===== config.mk =====
export PLATFORM = ihp-sg13g2
export DESIGN_NAME = ex_wb_buffer_flat
export DESIGN_NICKNAME = d
export VERILOG_FILES = /design/src/rtl/cpu16_pkg.sv /design/src/rtl/ex_wb_buffer_if.sv /design/src/rtl/wb_fwd_match.sv /design/src/rtl/ex_wb_buffer.sv /design/src/flat_wrapper.sv
export SDC_FILE = /design/constraint.sdc
export NUM_CORES = 1
export LEC_CHECK = 0
export BUFFER_PORTS_ARGS = -buffer_cell sg13g2_buf_2
export CORE_AREA = 25 25 149 103
export DETAILED_ROUTE_END_ITERATION = 10
export DIE_AREA = 0 0 174 128
export PLACE_DENSITY = 0.79
export SKIP_LAST_GASP = 1
export SYNTH_ARGS = -nofsm -noshare
export SYNTH_HDL_FRONTEND = slang
export SYNTH_HIERARCHICAL = 1
export SYNTH_SLANG_ARGS = --single-unit

===== constraint.sdc =====
create_clock -name clk -period 1.95 [get_ports clk]
set_input_delay 0.39 -clock clk [delete_from_list [all_inputs] [get_ports clk]]
set_output_delay 0.39 -clock clk [all_outputs]
set_load 0.05 [all_outputs]

===== src/rtl/cpu16_pkg.sv =====
// Shared 16-bit CPU definitions: register-file geometry and the writeback entry layout.
package cpu16_pkg;

    localparam int DATA_W     = 16;
    localparam int REG_ADDR_W = 3;

    localparam logic [REG_ADDR_W-1:0] REG_ZERO = 3'd0;

    typedef struct packed {
        logic [REG_ADDR_W-1:0] rd;
        logic                  we;
        logic [DATA_W-1:0]     result;
    } wb_entry_t;

endpackage


===== src/rtl/ex_wb_buffer_if.sv =====
// Execute -> writeback buffer bus: execute push side, register-file pop side, forwarding lookup.
interface ex_wb_buffer_if
    import cpu16_pkg::*;
#(
    parameter int DATA_W = cpu16_pkg::DATA_W,
    parameter int ADDR_W = cpu16_pkg::REG_ADDR_W,
    parameter int DEPTH  = 2
);
    localparam int CNT_W = $clog2(DEPTH) + 1;

    logic              flush;
    logic              ex_valid;
    logic              ex_ready;
    logic [ADDR_W-1:0] ex_rd;
    logic              ex_we;
    logic [DATA_W-1:0] ex_result;
    logic              wb_valid;
    logic              wb_ready;
    logic [ADDR_W-1:0] wb_rd;
    logic              wb_we;
    logic [DATA_W-1:0] wb_result;
    logic [ADDR_W-1:0] fwd_rs;
    logic              fwd_hit;
    logic [DATA_W-1:0] fwd_data;
    logic [CNT_W-1:0]  occupancy;

    // Pipeline / register-file side.
    modport master (
        output flush, ex_valid, ex_rd, ex_we, ex_result, wb_ready, fwd_rs,
        input  ex_ready, wb_valid, wb_rd, wb_we, wb_result, fwd_hit, fwd_data, occupancy
    );

    // Buffer side.
    modport slave (
        input  flush, ex_valid, ex_rd, ex_we, ex_result, wb_ready, fwd_rs,
        output ex_ready, wb_valid, wb_rd, wb_we, wb_result, fwd_hit, fwd_data, occupancy
    );

endinterface


===== src/rtl/wb_fwd_match.sv =====
// Youngest-first forwarding search over the buffered writeback entries.
module wb_fwd_match
    import cpu16_pkg::*;
#(
    parameter int DATA_W = cpu16_pkg::DATA_W,
    parameter int ADDR_W = cpu16_pkg::REG_ADDR_W,
    parameter int DEPTH  = 2,
    localparam int PTR_W = $clog2(DEPTH),
    localparam int CNT_W = PTR_W + 1
) (
    input  logic [PTR_W-1:0]             wr_ptr_i,
    input  logic [CNT_W-1:0]             count_i,
    input  logic [DEPTH-1:0][ADDR_W-1:0] rd_i,
    input  logic [DEPTH-1:0]             we_i,
    input  logic [DEPTH-1:0][DATA_W-1:0] result_i,
    input  logic [ADDR_W-1:0]            rs_i,
    output logic                         hit_o,
    output logic [DATA_W-1:0]            data_o
);

    // Age k = 0 is the youngest entry, sitting just behind the write pointer.
    logic [DEPTH-1:0][PTR_W-1:0] slot;
    logic [DEPTH-1:0]            match;

    genvar k;
    generate
        for (k = 0; k < DEPTH; k++) begin : g_age
            assign slot[k]  = wr_ptr_i - PTR_W'(k + 1);
            assign match[k] = (CNT_W'(k) < count_i) && we_i[slot[k]] && (rd_i[slot[k]] == rs_i);
        end
    endgenerate

    // Scan oldest to youngest so the youngest match overwrites last.
    always_comb begin
        hit_o  = 1'b0;
        data_o = '0;
        if (rs_i != ADDR_W'(REG_ZERO)) begin
            for (int a = DEPTH - 1; a >= 0; a--) begin
                if (match[a]) begin
                    hit_o  = 1'b1;
                    data_o = result_i[slot[a]];
                end
            end
        end
    end

endmodule


===== src/rtl/ex_wb_buffer.sv =====
// Execute-to-writeback FIFO: in-order delivery to the register-file port plus operand forwarding.
module ex_wb_buffer
    import cpu16_pkg::*;
#(
    parameter int DATA_W = cpu16_pkg::DATA_W,
    parameter int ADDR_W = cpu16_pkg::REG_ADDR_W,
    parameter int DEPTH  = 2
) (
    input  logic          clk,
    input  logic          rst_n,
    ex_wb_buffer_if.slave bus
);

    localparam int PTR_W = $clog2(DEPTH);
    localparam int CNT_W = PTR_W + 1;

    logic [CNT_W-1:0]             count_q, count_d;
    logic [PTR_W-1:0]             wr_ptr_q, wr_ptr_d;
    logic [PTR_W-1:0]             rd_ptr_q, rd_ptr_d;
    logic [DEPTH-1:0][ADDR_W-1:0] rd_q;
    logic [DEPTH-1:0]             we_q;
    logic [DEPTH-1:0][DATA_W-1:0] res_q;
    logic                         push, pop;

    // Handshake flags depend only on registered count, so ex_ready never sees wb_ready.
    assign bus.ex_ready  = (count_q != CNT_W'(DEPTH));
    assign bus.wb_valid  = (count_q != '0);
    assign bus.occupancy = count_q;

    assign push = bus.ex_valid & bus.ex_ready;
    assign pop  = bus.wb_valid & bus.wb_ready;

    assign bus.wb_rd     = rd_q[rd_ptr_q];
    assign bus.wb_we     = we_q[rd_ptr_q];
    assign bus.wb_result = res_q[rd_ptr_q];

    // Flush overrides any same-cycle push or pop.
    always_comb begin
        count_d  = count_q;
        wr_ptr_d = wr_ptr_q;
        rd_ptr_d = rd_ptr_q;
        if (bus.flush) begin
            count_d  = '0;
            wr_ptr_d = '0;
            rd_ptr_d = '0;
        end else begin
            if (push) wr_ptr_d = wr_ptr_q + 1'b1;
            if (pop)  rd_ptr_d = rd_ptr_q + 1'b1;
            unique case ({push, pop})
                2'b10:   count_d = count_q + 1'b1;
                2'b01:   count_d = count_q - 1'b1;
                default: count_d = count_q;
            endcase
        end
    end

    always_ff @(posedge clk or negedge rst_n) begin
        if (!rst_n) begin
            count_q  <= '0;
            wr_ptr_q <= '0;
            rd_ptr_q <= '0;
        end else begin
            count_q  <= count_d;
            wr_ptr_q <= wr_ptr_d;
            rd_ptr_q <= rd_ptr_d;
        end
    end

    always_ff @(posedge clk or negedge rst_n) begin
        if (!rst_n) begin
            rd_q  <= '0;
            we_q  <= '0;
            res_q <= '0;
        end else if (push && !bus.flush) begin
            rd_q[wr_ptr_q]  <= bus.ex_rd;
            we_q[wr_ptr_q]  <= bus.ex_we;
            res_q[wr_ptr_q] <= bus.ex_result;
        end
    end

    wb_fwd_match #(
        .DATA_W (DATA_W),
        .ADDR_W (ADDR_W),
        .DEPTH  (DEPTH)
    ) u_fwd (
        .wr_ptr_i (wr_ptr_q),
        .count_i  (count_q),
        .rd_i     (rd_q),
        .we_i     (we_q),
        .result_i (res_q),
        .rs_i     (bus.fwd_rs),
        .hit_o    (bus.fwd_hit),
        .data_o   (bus.fwd_data)
    );

endmodule


===== src/flat_wrapper.sv =====
// flat-port wrapper written by rule: the top's interface ports become plain ports
module ex_wb_buffer_flat import cpu16_pkg::*;
#(
    parameter int DATA_W = cpu16_pkg::DATA_W,
    parameter int ADDR_W = cpu16_pkg::REG_ADDR_W,
    parameter int DEPTH  = 2
)
  (clk, rst_n, bus_flush, bus_ex_valid, bus_ex_rd, bus_ex_we, bus_ex_result, bus_wb_ready, bus_fwd_rs, bus_ex_ready, bus_wb_valid, bus_wb_rd, bus_wb_we, bus_wb_result, bus_fwd_hit, bus_fwd_data, bus_occupancy);
  ex_wb_buffer_if #(.DATA_W(DATA_W), .ADDR_W(ADDR_W), .DEPTH(DEPTH)) bus_i ();
  input  logic clk;
  input  logic rst_n;
  input wire logic [$bits(bus_i.flush)-1:0] bus_flush;
  input wire logic [$bits(bus_i.ex_valid)-1:0] bus_ex_valid;
  input wire logic [$bits(bus_i.ex_rd)-1:0] bus_ex_rd;
  input wire logic [$bits(bus_i.ex_we)-1:0] bus_ex_we;
  input wire logic [$bits(bus_i.ex_result)-1:0] bus_ex_result;
  input wire logic [$bits(bus_i.wb_ready)-1:0] bus_wb_ready;
  input wire logic [$bits(bus_i.fwd_rs)-1:0] bus_fwd_rs;
  output wire logic [$bits(bus_i.ex_ready)-1:0] bus_ex_ready;
  output wire logic [$bits(bus_i.wb_valid)-1:0] bus_wb_valid;
  output wire logic [$bits(bus_i.wb_rd)-1:0] bus_wb_rd;
  output wire logic [$bits(bus_i.wb_we)-1:0] bus_wb_we;
  output wire logic [$bits(bus_i.wb_result)-1:0] bus_wb_result;
  output wire logic [$bits(bus_i.fwd_hit)-1:0] bus_fwd_hit;
  output wire logic [$bits(bus_i.fwd_data)-1:0] bus_fwd_data;
  output wire logic [$bits(bus_i.occupancy)-1:0] bus_occupancy;
  assign bus_i.flush = bus_flush;
  assign bus_i.ex_valid = bus_ex_valid;
  assign bus_i.ex_rd = bus_ex_rd;
  assign bus_i.ex_we = bus_ex_we;
  assign bus_i.ex_result = bus_ex_result;
  assign bus_i.wb_ready = bus_wb_ready;
  assign bus_i.fwd_rs = bus_fwd_rs;
  assign bus_ex_ready = bus_i.ex_ready;
  assign bus_wb_valid = bus_i.wb_valid;
  assign bus_wb_rd = bus_i.wb_rd;
  assign bus_wb_we = bus_i.wb_we;
  assign bus_wb_result = bus_i.wb_result;
  assign bus_fwd_hit = bus_i.fwd_hit;
  assign bus_fwd_data = bus_i.fwd_data;
  assign bus_occupancy = bus_i.occupancy;
  ex_wb_buffer #(.DATA_W(DATA_W), .ADDR_W(ADDR_W), .DEPTH(DEPTH)) u_core (.clk(clk), .rst_n(rst_n), .bus(bus_i));
endmodule

==> metrics.md, run 1 <==
| Metric | Value |
|---|---|
| Net count, final | ~390 |
| Tightest hold margin | between 0.3 and 0.4 ns |
| Router iterations before antenna repair | 4 |
| Largest area contributor in the netlist | dfrbpq_1 |
| Total power | approximately 2800 µW |
| Post-synth top cells | 64 x mux2_1, 44 x dfrbpq_1, 38 x a21oi_1, 33 x nand3_1, 16 x a221oi_1 |
| WL per Instance | 30.7 µm |
| Port-buffer cells | 68 |
| Post-synthesis mux area share | between 20% and 30% |
| Final Max Slew Viols | 0 |
| Ys Warns | 5 |
| Crit path from | u_core/wr_ptr_q |
| Final Hold Fails | 0 |
| Die area | between 20,000 and 25,000 µm² |
| Hold Buf Count CTS | 0 |
| Clk Latency, worst-skew pair | roughly 0.23 ns |
| Worst slew pin tran | roughly 0.43 ns |
| Startpoint types | flop |
| Num Clock Sinks | 44 |
| Hold Startpoint | bus_flush |
| WP data arrival | 1.72 ns |
| Post-Syn Area | approximately 4900 µm² |
| Switching share of power | 27.8% |
| First-pass GRT wire length | 17.0 mm |
| # rows | 20 |
| Antenna cell count | 0 |
| Largest net degree at the start of global routing | 9 |
| Failing checks | negative setup slack |
| Synth top area share | around 44% |
| First DRT Iteration DRCs | approximately 140 |
| Total Wirelength | 11.3 mm |
| Tapcells | 0 |
| Relative slew slack | 82.7% |
| Detail Route Antenna Nets | 0 |
| Vias per cell | 6.56 |
| Clk_skew | around 0.0031 ns |
| Final HPWL DP | just under 9 mm |
| R2R Path Start | u_core/wr_ptr_q |
| Root buf cell | buf_4 |
| Pleak | ~0.25 µW |
| Fillers | between 400 and 500 |
| Total gr overflow | 0 |
| H-tree depth | 3 |
| Switching power | between 700 and 800 µW |
| Setup TNS | -1.88 ns |
| Worst VDD drop | 7320 µV |
| Seq cells post-synth | 44 |
| Initial antenna violation count | 0 |
| Compound-Gate Fraction of Synth Area | between 10% and 20% |
| Fmax | 473 MHz |
| Post-synth cell types | 29 |
| Simple-gate share of the synthesized area | 9.98% |
| Crit path max fanout | 8 |
| Crit. End Element | output port |
| CTS tree | built |
| Status | complete, but fails checks |
| Mean area per synthesized cell | 19.4 µm² |
| Syn nets | 283 |
| Hold WC Path Type | in2reg |
| GRT Util Overall | 6.83% |
| RSZ-0062 raised after global routing | yes |
| Final setup violating endpoints | 16 |
| Post-Syn Instances | 255 |
| CTS clk-pin slew, worst paths | 0.05 ns |
| Top cells by area, synth | dfrbpq_1 44%, mux2_1 23%, a21oi_1 7.0% |
| Top_reg_cell synth | dfrbpq_1 |
| Internal | roughly 2000 µW |
| PD cells | 460 nW/µm² |
| Max cap viols | 0 |
| Vias in the first global route | 2,499 |
| Largest family of logic cells by synthesized area | multiplexers |
| Seq pwr share | 58.5% |
| Post-route design area | between 6000 and 7000 µm² |
| Remaining DRCs | 0 |
| Vias | about 2.4k |
| Max-fanout violation count | 0 |
| Ratio of cells with drive above 1 in the final layout | 28.2% |
| Die Y-Extent | between 100 and 150 µm |
| Fin crit period | 2.11 ns |
| Worst setup margin | -0.164 ns |
| Post-synthesis xor/xnor area fraction | about 2.1% |
| Comb pwr share | 27.0% |
| CTS Buffer Depth | 2 |
| Ports | between 60 and 70 |
| Most common cell in the synthesized netlist | mux2_1 |
| RePlAce Congestion | 0.501 |
| Area Growth Syn to Fin | 21.8% |
| Req. time, crit path | around 1.6 ns |
| Starting Density | a little over half |
| Core Area | 9330 µm² |
| Crit Path Class | reg2out |
| Period utilization | 108% |
| Sequential fraction of the synthesis area | approximately 44% |
| TritonCTS buffer count | 9 |
| Area after DPL | roughly 5600 µm² |
| Clock network power share | between 10% and 20% |
| Die W | between 150 and 200 µm |
[flip-flops by register name (all words and copies together) (netlist names)]
register and cells:
u_core/res_q 32, u_core/bus.occupancy 2, u_core/rd_ptr_q 1, u_core/rd_q 6, u_core/we_q 2, u_core/wr_ptr_q 1
[through the flow]
step / util, % / setup WS (ns) / instances
after global placement: 60.0 / 0.0625 / 345
after CTS: 64.6 / -0.177 / 369
final: 64.6 / -0.164 / 369
after floorplan: - / -0.118 / 255
after detailed placement: 60.0 / 0.00463 / 345
after global routing: 64.6 / -0.304 / 369
[path summary, 6_finish.rpt]
check,cells past startpoint,slack (ns),end
setup / recovery,9,-0.16,bus_fwd_data[5]
setup reg to reg,5,0.41,u_core/res_q[30]
min in group asynchronous,1,0.39,u_core/rd_q[4]
hold reg to reg,1,0.35,u_core/we_q[0]
hold / removal,2,0.31,u_core/wr_ptr_q
max in group asynchronous,3,1.02,u_core/res_q[9]
[routing by layer]
layer | wire length [µm] | vias to the layer above | global-route usage, %
Metal2 | 5490 | 1122 | 15.8
Metal4 | 471 | 2 | 0.165
Metal5 | 6 | - | 0
Metal3 | 5370 | 80 | 11.8
Metal1 | - | 1216 | -
[worst max-delay path, cell delays in order (launching register included)]
cell      delay (ns)
dfrbpq_2        0.25
buf_1           0.10
mux2_1          0.16
xor2_1          0.11
nor4_2          0.13
buf_2           0.15
buf_8           0.09
nand3_1         0.10
a221oi_1        0.20
buf_4           0.19
[power by group through the flow]
| stage | Sequential, µW | Clock (µW) | Combinational [µW] |
|---|---|---|---|
| 6_report | 1620 | 403 | 749 |
| 2_1_floorplan | 1580 | 0 | 556 |
| 5_1_grt | 1640 | 447 | 801 |
| 3_5_place_dp | 1630 | 0 | 730 |
| 3_3_place_gp | 1620 | 0 | 717 |
| 4_1_cts | 1620 | 415 | 755 |
[kinds of logic after synthesis]
| logic type | Yosys count |
|---|---|
| XOR/XNOR | 7 |
| AO/OA/AOI/OAI | 57 |
| AND/OR/NAND/NOR | 52 |
| flip-flops | 44 |
| buffers and inverters | 27 |
| multiplexers | 68 |
[layout by cell type (no fill, tap or decap), types with 2 or more instances in the layout]
cell type   n
buf_8       7
nand2b_1    3
a221oi_1   16
buf_2      64
nand3b_1    2
xnor2_1     3
inv_1       8
a21oi_1    37
o21ai_1     2
mux2_2      4
mux2_1     64
dfrbpq_1   43
buf_4      24
nor2_1      3
nand4_1     2
buf_1      37
nand3_1    33
xor2_1      4
[what timing repair did]
action,CTS,global route
setup buffers,8,0
pin swaps,12,2
endpoints found under the setup margin,17,17
gates resized for setup,31,0
[final cells by class]
class                   instances  area, µm²  share of cell area (%)
multi-input cells             184       2450                    40.7
flip-flops and latches         44       2160                    35.8
repair buffers                120       1210                    20.1
clock buffers                  12        152                    2.53
inverters                       5       29.0                   0.482
clock inverters                 4       21.8                   0.361
Note: power is estimated with default switching activity, not from simulation.
==> inputs of run 2 (changes only) <==
--- a/config.mk
+++ b/config.mk
@@ -9,7 +9,7 @@
 export CORE_AREA = 25 25 149 103
 export DETAILED_ROUTE_END_ITERATION = 10
 export DIE_AREA = 0 0 174 128
-export PLACE_DENSITY = 0.79
+export PLACE_DENSITY = 0.89
 export SKIP_LAST_GASP = 1
 export SYNTH_ARGS = -nofsm -noshare
 export SYNTH_HDL_FRONTEND = slang
==> metrics.md, run 2 (synthesized netlist as in run 1, its figures left out) <==
| Metric | Value |
|---|---|
| Status | complete, but fails checks (unchanged) |
| Failing checks | negative setup slack (unchanged) |
| Most frequent cells in the layout | 64 x mux2_1, 59 x buf_2, 43 x dfrbpq_1 (was 64 x buf_2, 64 x mux2_1, 43 x dfrbpq_1) |
| Grt Metal3 use | 11.6% (was 11.8%) |
| Crit Path Class | reg2out (unchanged) |
| Internal | 1990 µW (was 2000 µW) |
| Antenna cell count | 0 (unchanged) |
| Worst setup margin | -0.216 ns (was -0.164 ns) |
| RSZ-0062 raised after global routing | yes (unchanged) |
| Commonest non-fill, non-tap cell in the layout | mux2_1 |
| Clk_skew | 0.00584 ns (was 0.00311 ns) |
| Switching power | 776 µW (was 771 µW) |
| Remaining DRCs | 0 (unchanged) |
| Net count, final | 399 (was 392) |
| PD cells | 452 nW/µm² (was 460 nW/µm²) |
| Router iterations before antenna repair | 4 (unchanged) |
| Initial antenna violation count | 0 (unchanged) |
| Clk Latency, worst-skew pair | 0.24 ns (was 0.23 ns) |
| Tapcells | 0 (unchanged) |
| Total gr overflow | 0 (unchanged) |
| H-tree depth | 3 (unchanged) |
| Seq pwr share | 58.5% (about the same) |
| Die Y-Extent | 128 µm (unchanged) |
| Crit path max fanout | 8 (unchanged) |
| Top reg by flops | u_core/res_q (unchanged) |
| Fin crit period | 2.17 ns (was 2.11 ns) |
| Largest net degree at the start of global routing | 9 (unchanged) |
| # rows | 20 (unchanged) |
| CTS clk-pin slew, worst paths | 0.05 ns (about the same) |
| Max cap viols | 0 (unchanged) |
| Post-route design area | 6120 µm² (was 6020 µm²) |
| Crit. End Element | output port (unchanged) |
| First-pass GRT wire length | 17.8 mm (was 17.0 mm) |
| Metal4 Resource Use GR | 0% (was 0.165%) |
| Final setup violating endpoints | 16 (unchanged) |
| Worst VDD drop | 6600 µV (was 7320 µV) |
| WP data arrival | 1.78 ns (was 1.72 ns) |
| Comb pwr share | 27.6% (was 27.0%) |
| Final Hold Fails | 0 (unchanged) |
| TritonCTS buffer count | 9 (unchanged) |
| Metal2 GRT Util | 17.9% (was 15.8%) |
| Slowest stage cell, crit path | dfrbpq_2 (unchanged) |
| Vias in the first global route | 2,525 (was 2,499) |
| Die W | 174 µm (unchanged) |
| Clock network power share | 13.9% (was 14.5%) |
| First DRT Iteration DRCs | 187 (was 142) |
| Largest regs | u_core/res_q (32), u_core/rd_q (6) (unchanged) |
| Vias per cell | 6.57 (was 6.56) |
| Ports | 69 (unchanged) |
| Top Usage Layer GRT | Metal2 (unchanged) |
| Max reg flops | 32 (unchanged) |
| Switching share of power | 28.0% (was 27.8%) |
| Root buf cell | buf_4 (unchanged) |
| Core Area | 9330 µm² (unchanged) |
| Port-buffer cells | 68 (unchanged) |
| CTS tree | built (unchanged) |
| Total Wirelength | 11.7 mm (was 11.3 mm) |
| Req. time, crit path | 1.56 ns (about the same) |
| WL per Instance | 31.3 µm (was 30.7 µm) |
| Max-fanout violation count | 0 (unchanged) |
| Fmax | 462 MHz (was 473 MHz) |
| Die area | 22,300 µm² (unchanged) |
| CTS Buffer Depth | 2 (unchanged) |
| Setup TNS | -2.60 ns (was -1.88 ns) |
| Starting Density | 53.0% (unchanged) |
| Area after DPL | 5620 µm² (was 5590 µm²) |
| Vias | 2,450 (was 2,420) |
| Ratio of cells with drive above 1 in the final layout | 28.7% (was 28.2%) |
| Final Max Slew Viols | 0 (unchanged) |
| Detail Route Antenna Nets | 0 (unchanged) |
| GRT Util Overall | 7.16% (was 6.83%) |
| Pleak | 0.251 µW (was 0.248 µW) |
| Hold WC Path Type | in2reg (unchanged) |
| Crit-path cells | buf_8, mux2_1, xor2_1, nor4_2, buf_4, buf_2, buf_8, nand3_1, a221oi_1, buf_4 (was buf_1, mux2_1, xor2_1, nor4_2, buf_2, buf_8, nand3_1, a221oi_1, buf_4) |
| RePlAce Congestion | 0.528 (was 0.501) |
| CP max stage delay | 0.20 ns (was 0.25 ns) |
| Startpoint types | flop (unchanged) |
| Area Growth Syn to Fin | 23.8% (was 21.8%) |
| Final HPWL DP | 9.21 mm (was 8.84 mm) |
| Relative slew slack | 83.3% (was 82.7%) |
| Num Clock Sinks | 44 (unchanged) |
| Period utilization | 111% (was 108%) |
| Worst slew pin tran | 0.419 ns (was 0.434 ns) |
==> run 2: path summary, 6_finish.rpt <==
check,slack [ns],cells past startpoint,to,from
worst max-delay path,-0.22,10,bus_fwd_data[0],u_core/wr_ptr_q
worst min-delay path,0.32,2,u_core/bus.occupancy[0],bus_flush
worst max register to register,0.59,6,u_core/res_q[31],u_core/bus.occupancy[1]
worst min register to register,0.34,1,u_core/rd_q[1],u_core/rd_q[1]
max in group asynchronous,1.03,3,u_core/rd_q[4],rst_n
min in group asynchronous,0.35,1,u_core/res_q[27],rst_n
==> run 2: per-stage QoR <==
stage          hold WS (ns)  setup WS, ns  instances  power, µW  util, %
2_1_floorplan         0.313        -0.118        255       2140        -
3_3_place_gp          0.334        0.0970        347       2330     60.3
3_5_place_dp          0.335        0.0328        347       2370     60.3
4_1_cts               0.307        -0.189        368       2780     64.7
5_1_grt               0.309        -0.329        373       2890     65.6
6_report              0.323        -0.216        373       2770     65.6
==> run 2: power groups by stage <==
stage / Clock (µW) / Combinational, µW / Sequential (µW)
after CTS: 391 / 767 / 1620
final: 384 / 764 / 1620
after detailed placement: 0 / 742 / 1630
after floorplan: 0 / 556 / 1580
after global placement: 0 / 720 / 1610
after global routing: 431 / 815 / 1640
==> run 2: timing repair <==
action                                 4_1_cts  5_1_grt
setup buffers                                8        5
pin swaps                                   17        7
hold buffers                                 0        0
resized for setup                           35        9
endpoints found under the hold margin        0        0
setup endpoints to repair                   17       17
==> run 2: layout make-up <==
cell class              count  area [µm²]
clock buffers               9         131
clock inverters             4        21.8
fillers                   424        3200
inverters                   5        29.0
multi-input cells         184        2460
flip-flops and latches     44        2160
repair buffers            127        1320
==> run 2: layer usage <==
metal | vias to the layer above | wire length (µm)
Metal1 | 1229 | -
Metal2 | 1106 | 5780
Metal3 | 115 | 5290
Metal4 | 0 | 607
Metal5 | - | 0
==> run 2: critical path: cells and delay by family, from the launching register on <==
kind / cells / cell delay (ns)
DFF: 1 / 0.20
buffers and inverters: 5 / 0.60
muxes: 1 / 0.17
xor gates and xnor gates: 1 / 0.11
AOI/OAI and AO/OA: 1 / 0.18
and+or+nand+nor: 2 / 0.27
==> inputs of run 3 (changes only) <==
--- a/config.mk
+++ b/config.mk
@@ -10,6 +10,7 @@
 export DETAILED_ROUTE_END_ITERATION = 10
 export DIE_AREA = 0 0 174 128
 export PLACE_DENSITY = 0.89
+export SKIP_CTS_REPAIR_TIMING = 1
 export SKIP_LAST_GASP = 1
 export SYNTH_ARGS = -nofsm -noshare
 export SYNTH_HDL_FRONTEND = slang
==> metrics.md, run 3 (synthesized netlist as in run 1, its figures left out) <==
| Metric | Value |
|---|---|
| Startpoint types | flop (unchanged) |
| Starting Density | 53.0% (unchanged) |
| Vias in the first global route | 2,467 (was 2,525) |
| Num Clock Sinks | 44 (unchanged) |
| Total Wirelength | 11.8 mm (was 11.7 mm) |
| Final core utilization | 65.0% (was 65.6%) |
| Commonest non-fill, non-tap cell in the layout | mux2_1 (unchanged) |
| Inst Count DP | 347 (unchanged) |
| Clk Latency, worst-skew pair | 0.24 ns (about the same) |
| Ratio of cells with drive above 1 in the final layout | 27.7% (was 28.7%) |
| Top reg by flops | u_core/res_q (unchanged) |
| Root buf cell | buf_4 (unchanged) |
| Net count, final | 401 (was 399) |
| Fin crit period | 2.16 ns (was 2.17 ns) |
| Hold WC Path Type | in2reg (unchanged) |
| Worst slew pin tran | 0.383 ns (was 0.419 ns) |
| Die W | 174 µm (unchanged) |
| Detail Route Antenna Nets | 0 (unchanged) |
| WL per Instance | 31.4 µm (was 31.3 µm) |
| Metal4 WL | 549 µm (was 607 µm) |
| GRT Util Overall | 7.02% (was 7.16%) |
| RSZ-0062 raised after global routing | yes (unchanged) |
| Failing checks | negative setup slack (unchanged) |
| Period utilization | 111% (about the same) |
| Largest regs | u_core/res_q (32), u_core/rd_q (6) (unchanged) |
| First-pass GRT wire length | 17.5 mm (was 17.8 mm) |
| Crit. End Element | output port (unchanged) |
| Die Y-Extent | 128 µm (unchanged) |
| Final setup violating endpoints | 16 (unchanged) |
| Max cap viols | 0 (unchanged) |
| Core Area | 9330 µm² (unchanged) |
| Metal4 Resource Use GR | 0% (unchanged) |
| Largest net degree at the start of global routing | 9 (unchanged) |
| Grt Metal3 use | 11.3% (was 11.6%) |
| Status | complete, but fails checks (unchanged) |
| Req. time, crit path | 1.56 ns (about the same) |
| WP data arrival | 1.77 ns (was 1.78 ns) |
| Vias | 2,489 (was 2,450) |
| CTS Buffer Depth | 2 (unchanged) |
| Final non-filler cell total | 375 (was 373) |
| Ports | 69 (unchanged) |
| Crit Path Class | reg2out (unchanged) |
| Final Hold Fails | 0 (unchanged) |
| Top Usage Layer GRT | Metal2 (unchanged) |
| Initial antenna violation count | 0 (unchanged) |
| Max reg flops | 32 (unchanged) |
| H-tree depth | 3 (unchanged) |
| CTS clk-pin slew, worst paths | 0.05 ns (about the same) |
| # rows | 20 (unchanged) |
| Final Max Slew Viols | 0 (unchanged) |
| Remaining DRCs | 0 (unchanged) |
| Die area | 22,300 µm² (unchanged) |
| PD cells | 456 nW/µm² (was 452 nW/µm²) |
| Metal2 GRT Util | 17.6% (was 17.9%) |
| Crit path max fanout | 8 (unchanged) |
| Port-buffer cells | 68 (unchanged) |
| Final HPWL DP | 9.21 mm (unchanged) |
| Most frequent cells in the layout | 64 x mux2_1, 61 x buf_2, 47 x buf_1 (was 64 x mux2_1, 59 x buf_2, 43 x dfrbpq_1) |
| First DRT Iteration DRCs | 213 (was 187) |
| TritonCTS buffer count | 9 (unchanged) |
| Worst VDD drop | 6470 µV (was 6600 µV) |
| Clk_skew | 0.00533 ns (was 0.00584 ns) |
| Tapcells | 0 (unchanged) |
| Relative slew slack | 84.7% (was 83.3%) |
| Tightest hold margin | 0.327 ns (was 0.323 ns) |
| Fmax | 463 MHz (was 462 MHz) |
| Total gr overflow | 0 (unchanged) |
| CTS tree | built (unchanged) |
| Fillers | 429 (was 424) |
| Pleak | 0.253 µW (was 0.251 µW) |
| RePlAce Congestion | 0.528 (unchanged) |
| Antenna cell count | 0 (unchanged) |
| Router iterations before antenna repair | 5 (was 4) |
| Vias per cell | 6.64 (was 6.57) |
| Wl on Metal2 | 5.82 mm (was 5.78 mm) |
| Max-fanout violation count | 0 (unchanged) |
| Metal3 wire length | 5.36 mm (was 5.29 mm) |
| Worst setup margin | -0.208 ns (was -0.216 ns) |
| Area Growth Syn to Fin | 22.6% (was 23.8%) |
-- run 3: cell types whose count changed in the layout (fill, tap and decap cells not counted), sizes merged --
cell | before | now
buf | 136 | 138
-- run 3: worst max-delay path, cell delays in order, from the launching register on --
cell and delay [ns]:
dfrbpq_2 0.21, buf_8 0.09, mux2_1 0.17, xor2_1 0.11, nor4_2 0.19, buf_2 0.16, buf_1 0.10, nand3_1 0.08
a221oi_1 0.22, buf_2 0.20
-- run 3: per-layer routing --
metal   vias to the layer above  share of wire (%)
Metal2                     1151                 49
Metal1                     1229                  -
Metal5                        -               0.31
Metal3                      107                 46
Metal4                        2                4.7
-- run 3: layout make-up --
class / count / area (µm²) / share of cell area [%]
Inverter: 5 / 29.0 / 0.479
Sequential cell: 44 / 2160 / 35.6
Timing Repair Buffer: 129 / 1250 / 20.7
Clock buffer: 9 / 131 / 2.15
Multi-Input combinational cell: 184 / 2470 / 40.8
Clock inverter: 4 / 21.8 / 0.359
-- run 3: report_power, final --
part	internal, µW	switching (µW)
Sequential	1480	145
Clock	176	205
Combinational	336	428
Total	1990	778
-- run 3: metrics by stage --
stage / setup slack [ns] / total power (µW) / instance area (µm²) / setup TNS (ns)
floorplan: -0.118 / 2140 / 4970 / -1.86
global placement: 0.0970 / 2330 / 5620 / 0
detailed placement: 0.0328 / 2370 / 5620 / 0
CTS: -0.244 / 2750 / 5770 / -3.02
global route: -0.326 / 2890 / 6060 / -4.76
finish: -0.208 / 2770 / 6060 / -2.70
-- run 3: worst paths after layout --
| path | endpoint | cells after the start | slack [ns] | start |
|---|---|---|---|---|
| worst max-delay path | bus_fwd_data[4] | 9 | -0.21 | u_core/wr_ptr_q |
| worst min-delay path | u_core/bus.occupancy[0] | 2 | 0.33 | bus_flush |
| worst max register to register | u_core/res_q[31] | 6 | 0.58 | u_core/bus.occupancy[0] |
| worst min register to register | u_core/rd_q[1] | 1 | 0.34 | u_core/rd_q[1] |
| max in group asynchronous | u_core/rd_q[4] | 3 | 1.03 | rst_n |
| min in group asynchronous | u_core/res_q[11] | 1 | 0.35 | rst_n |
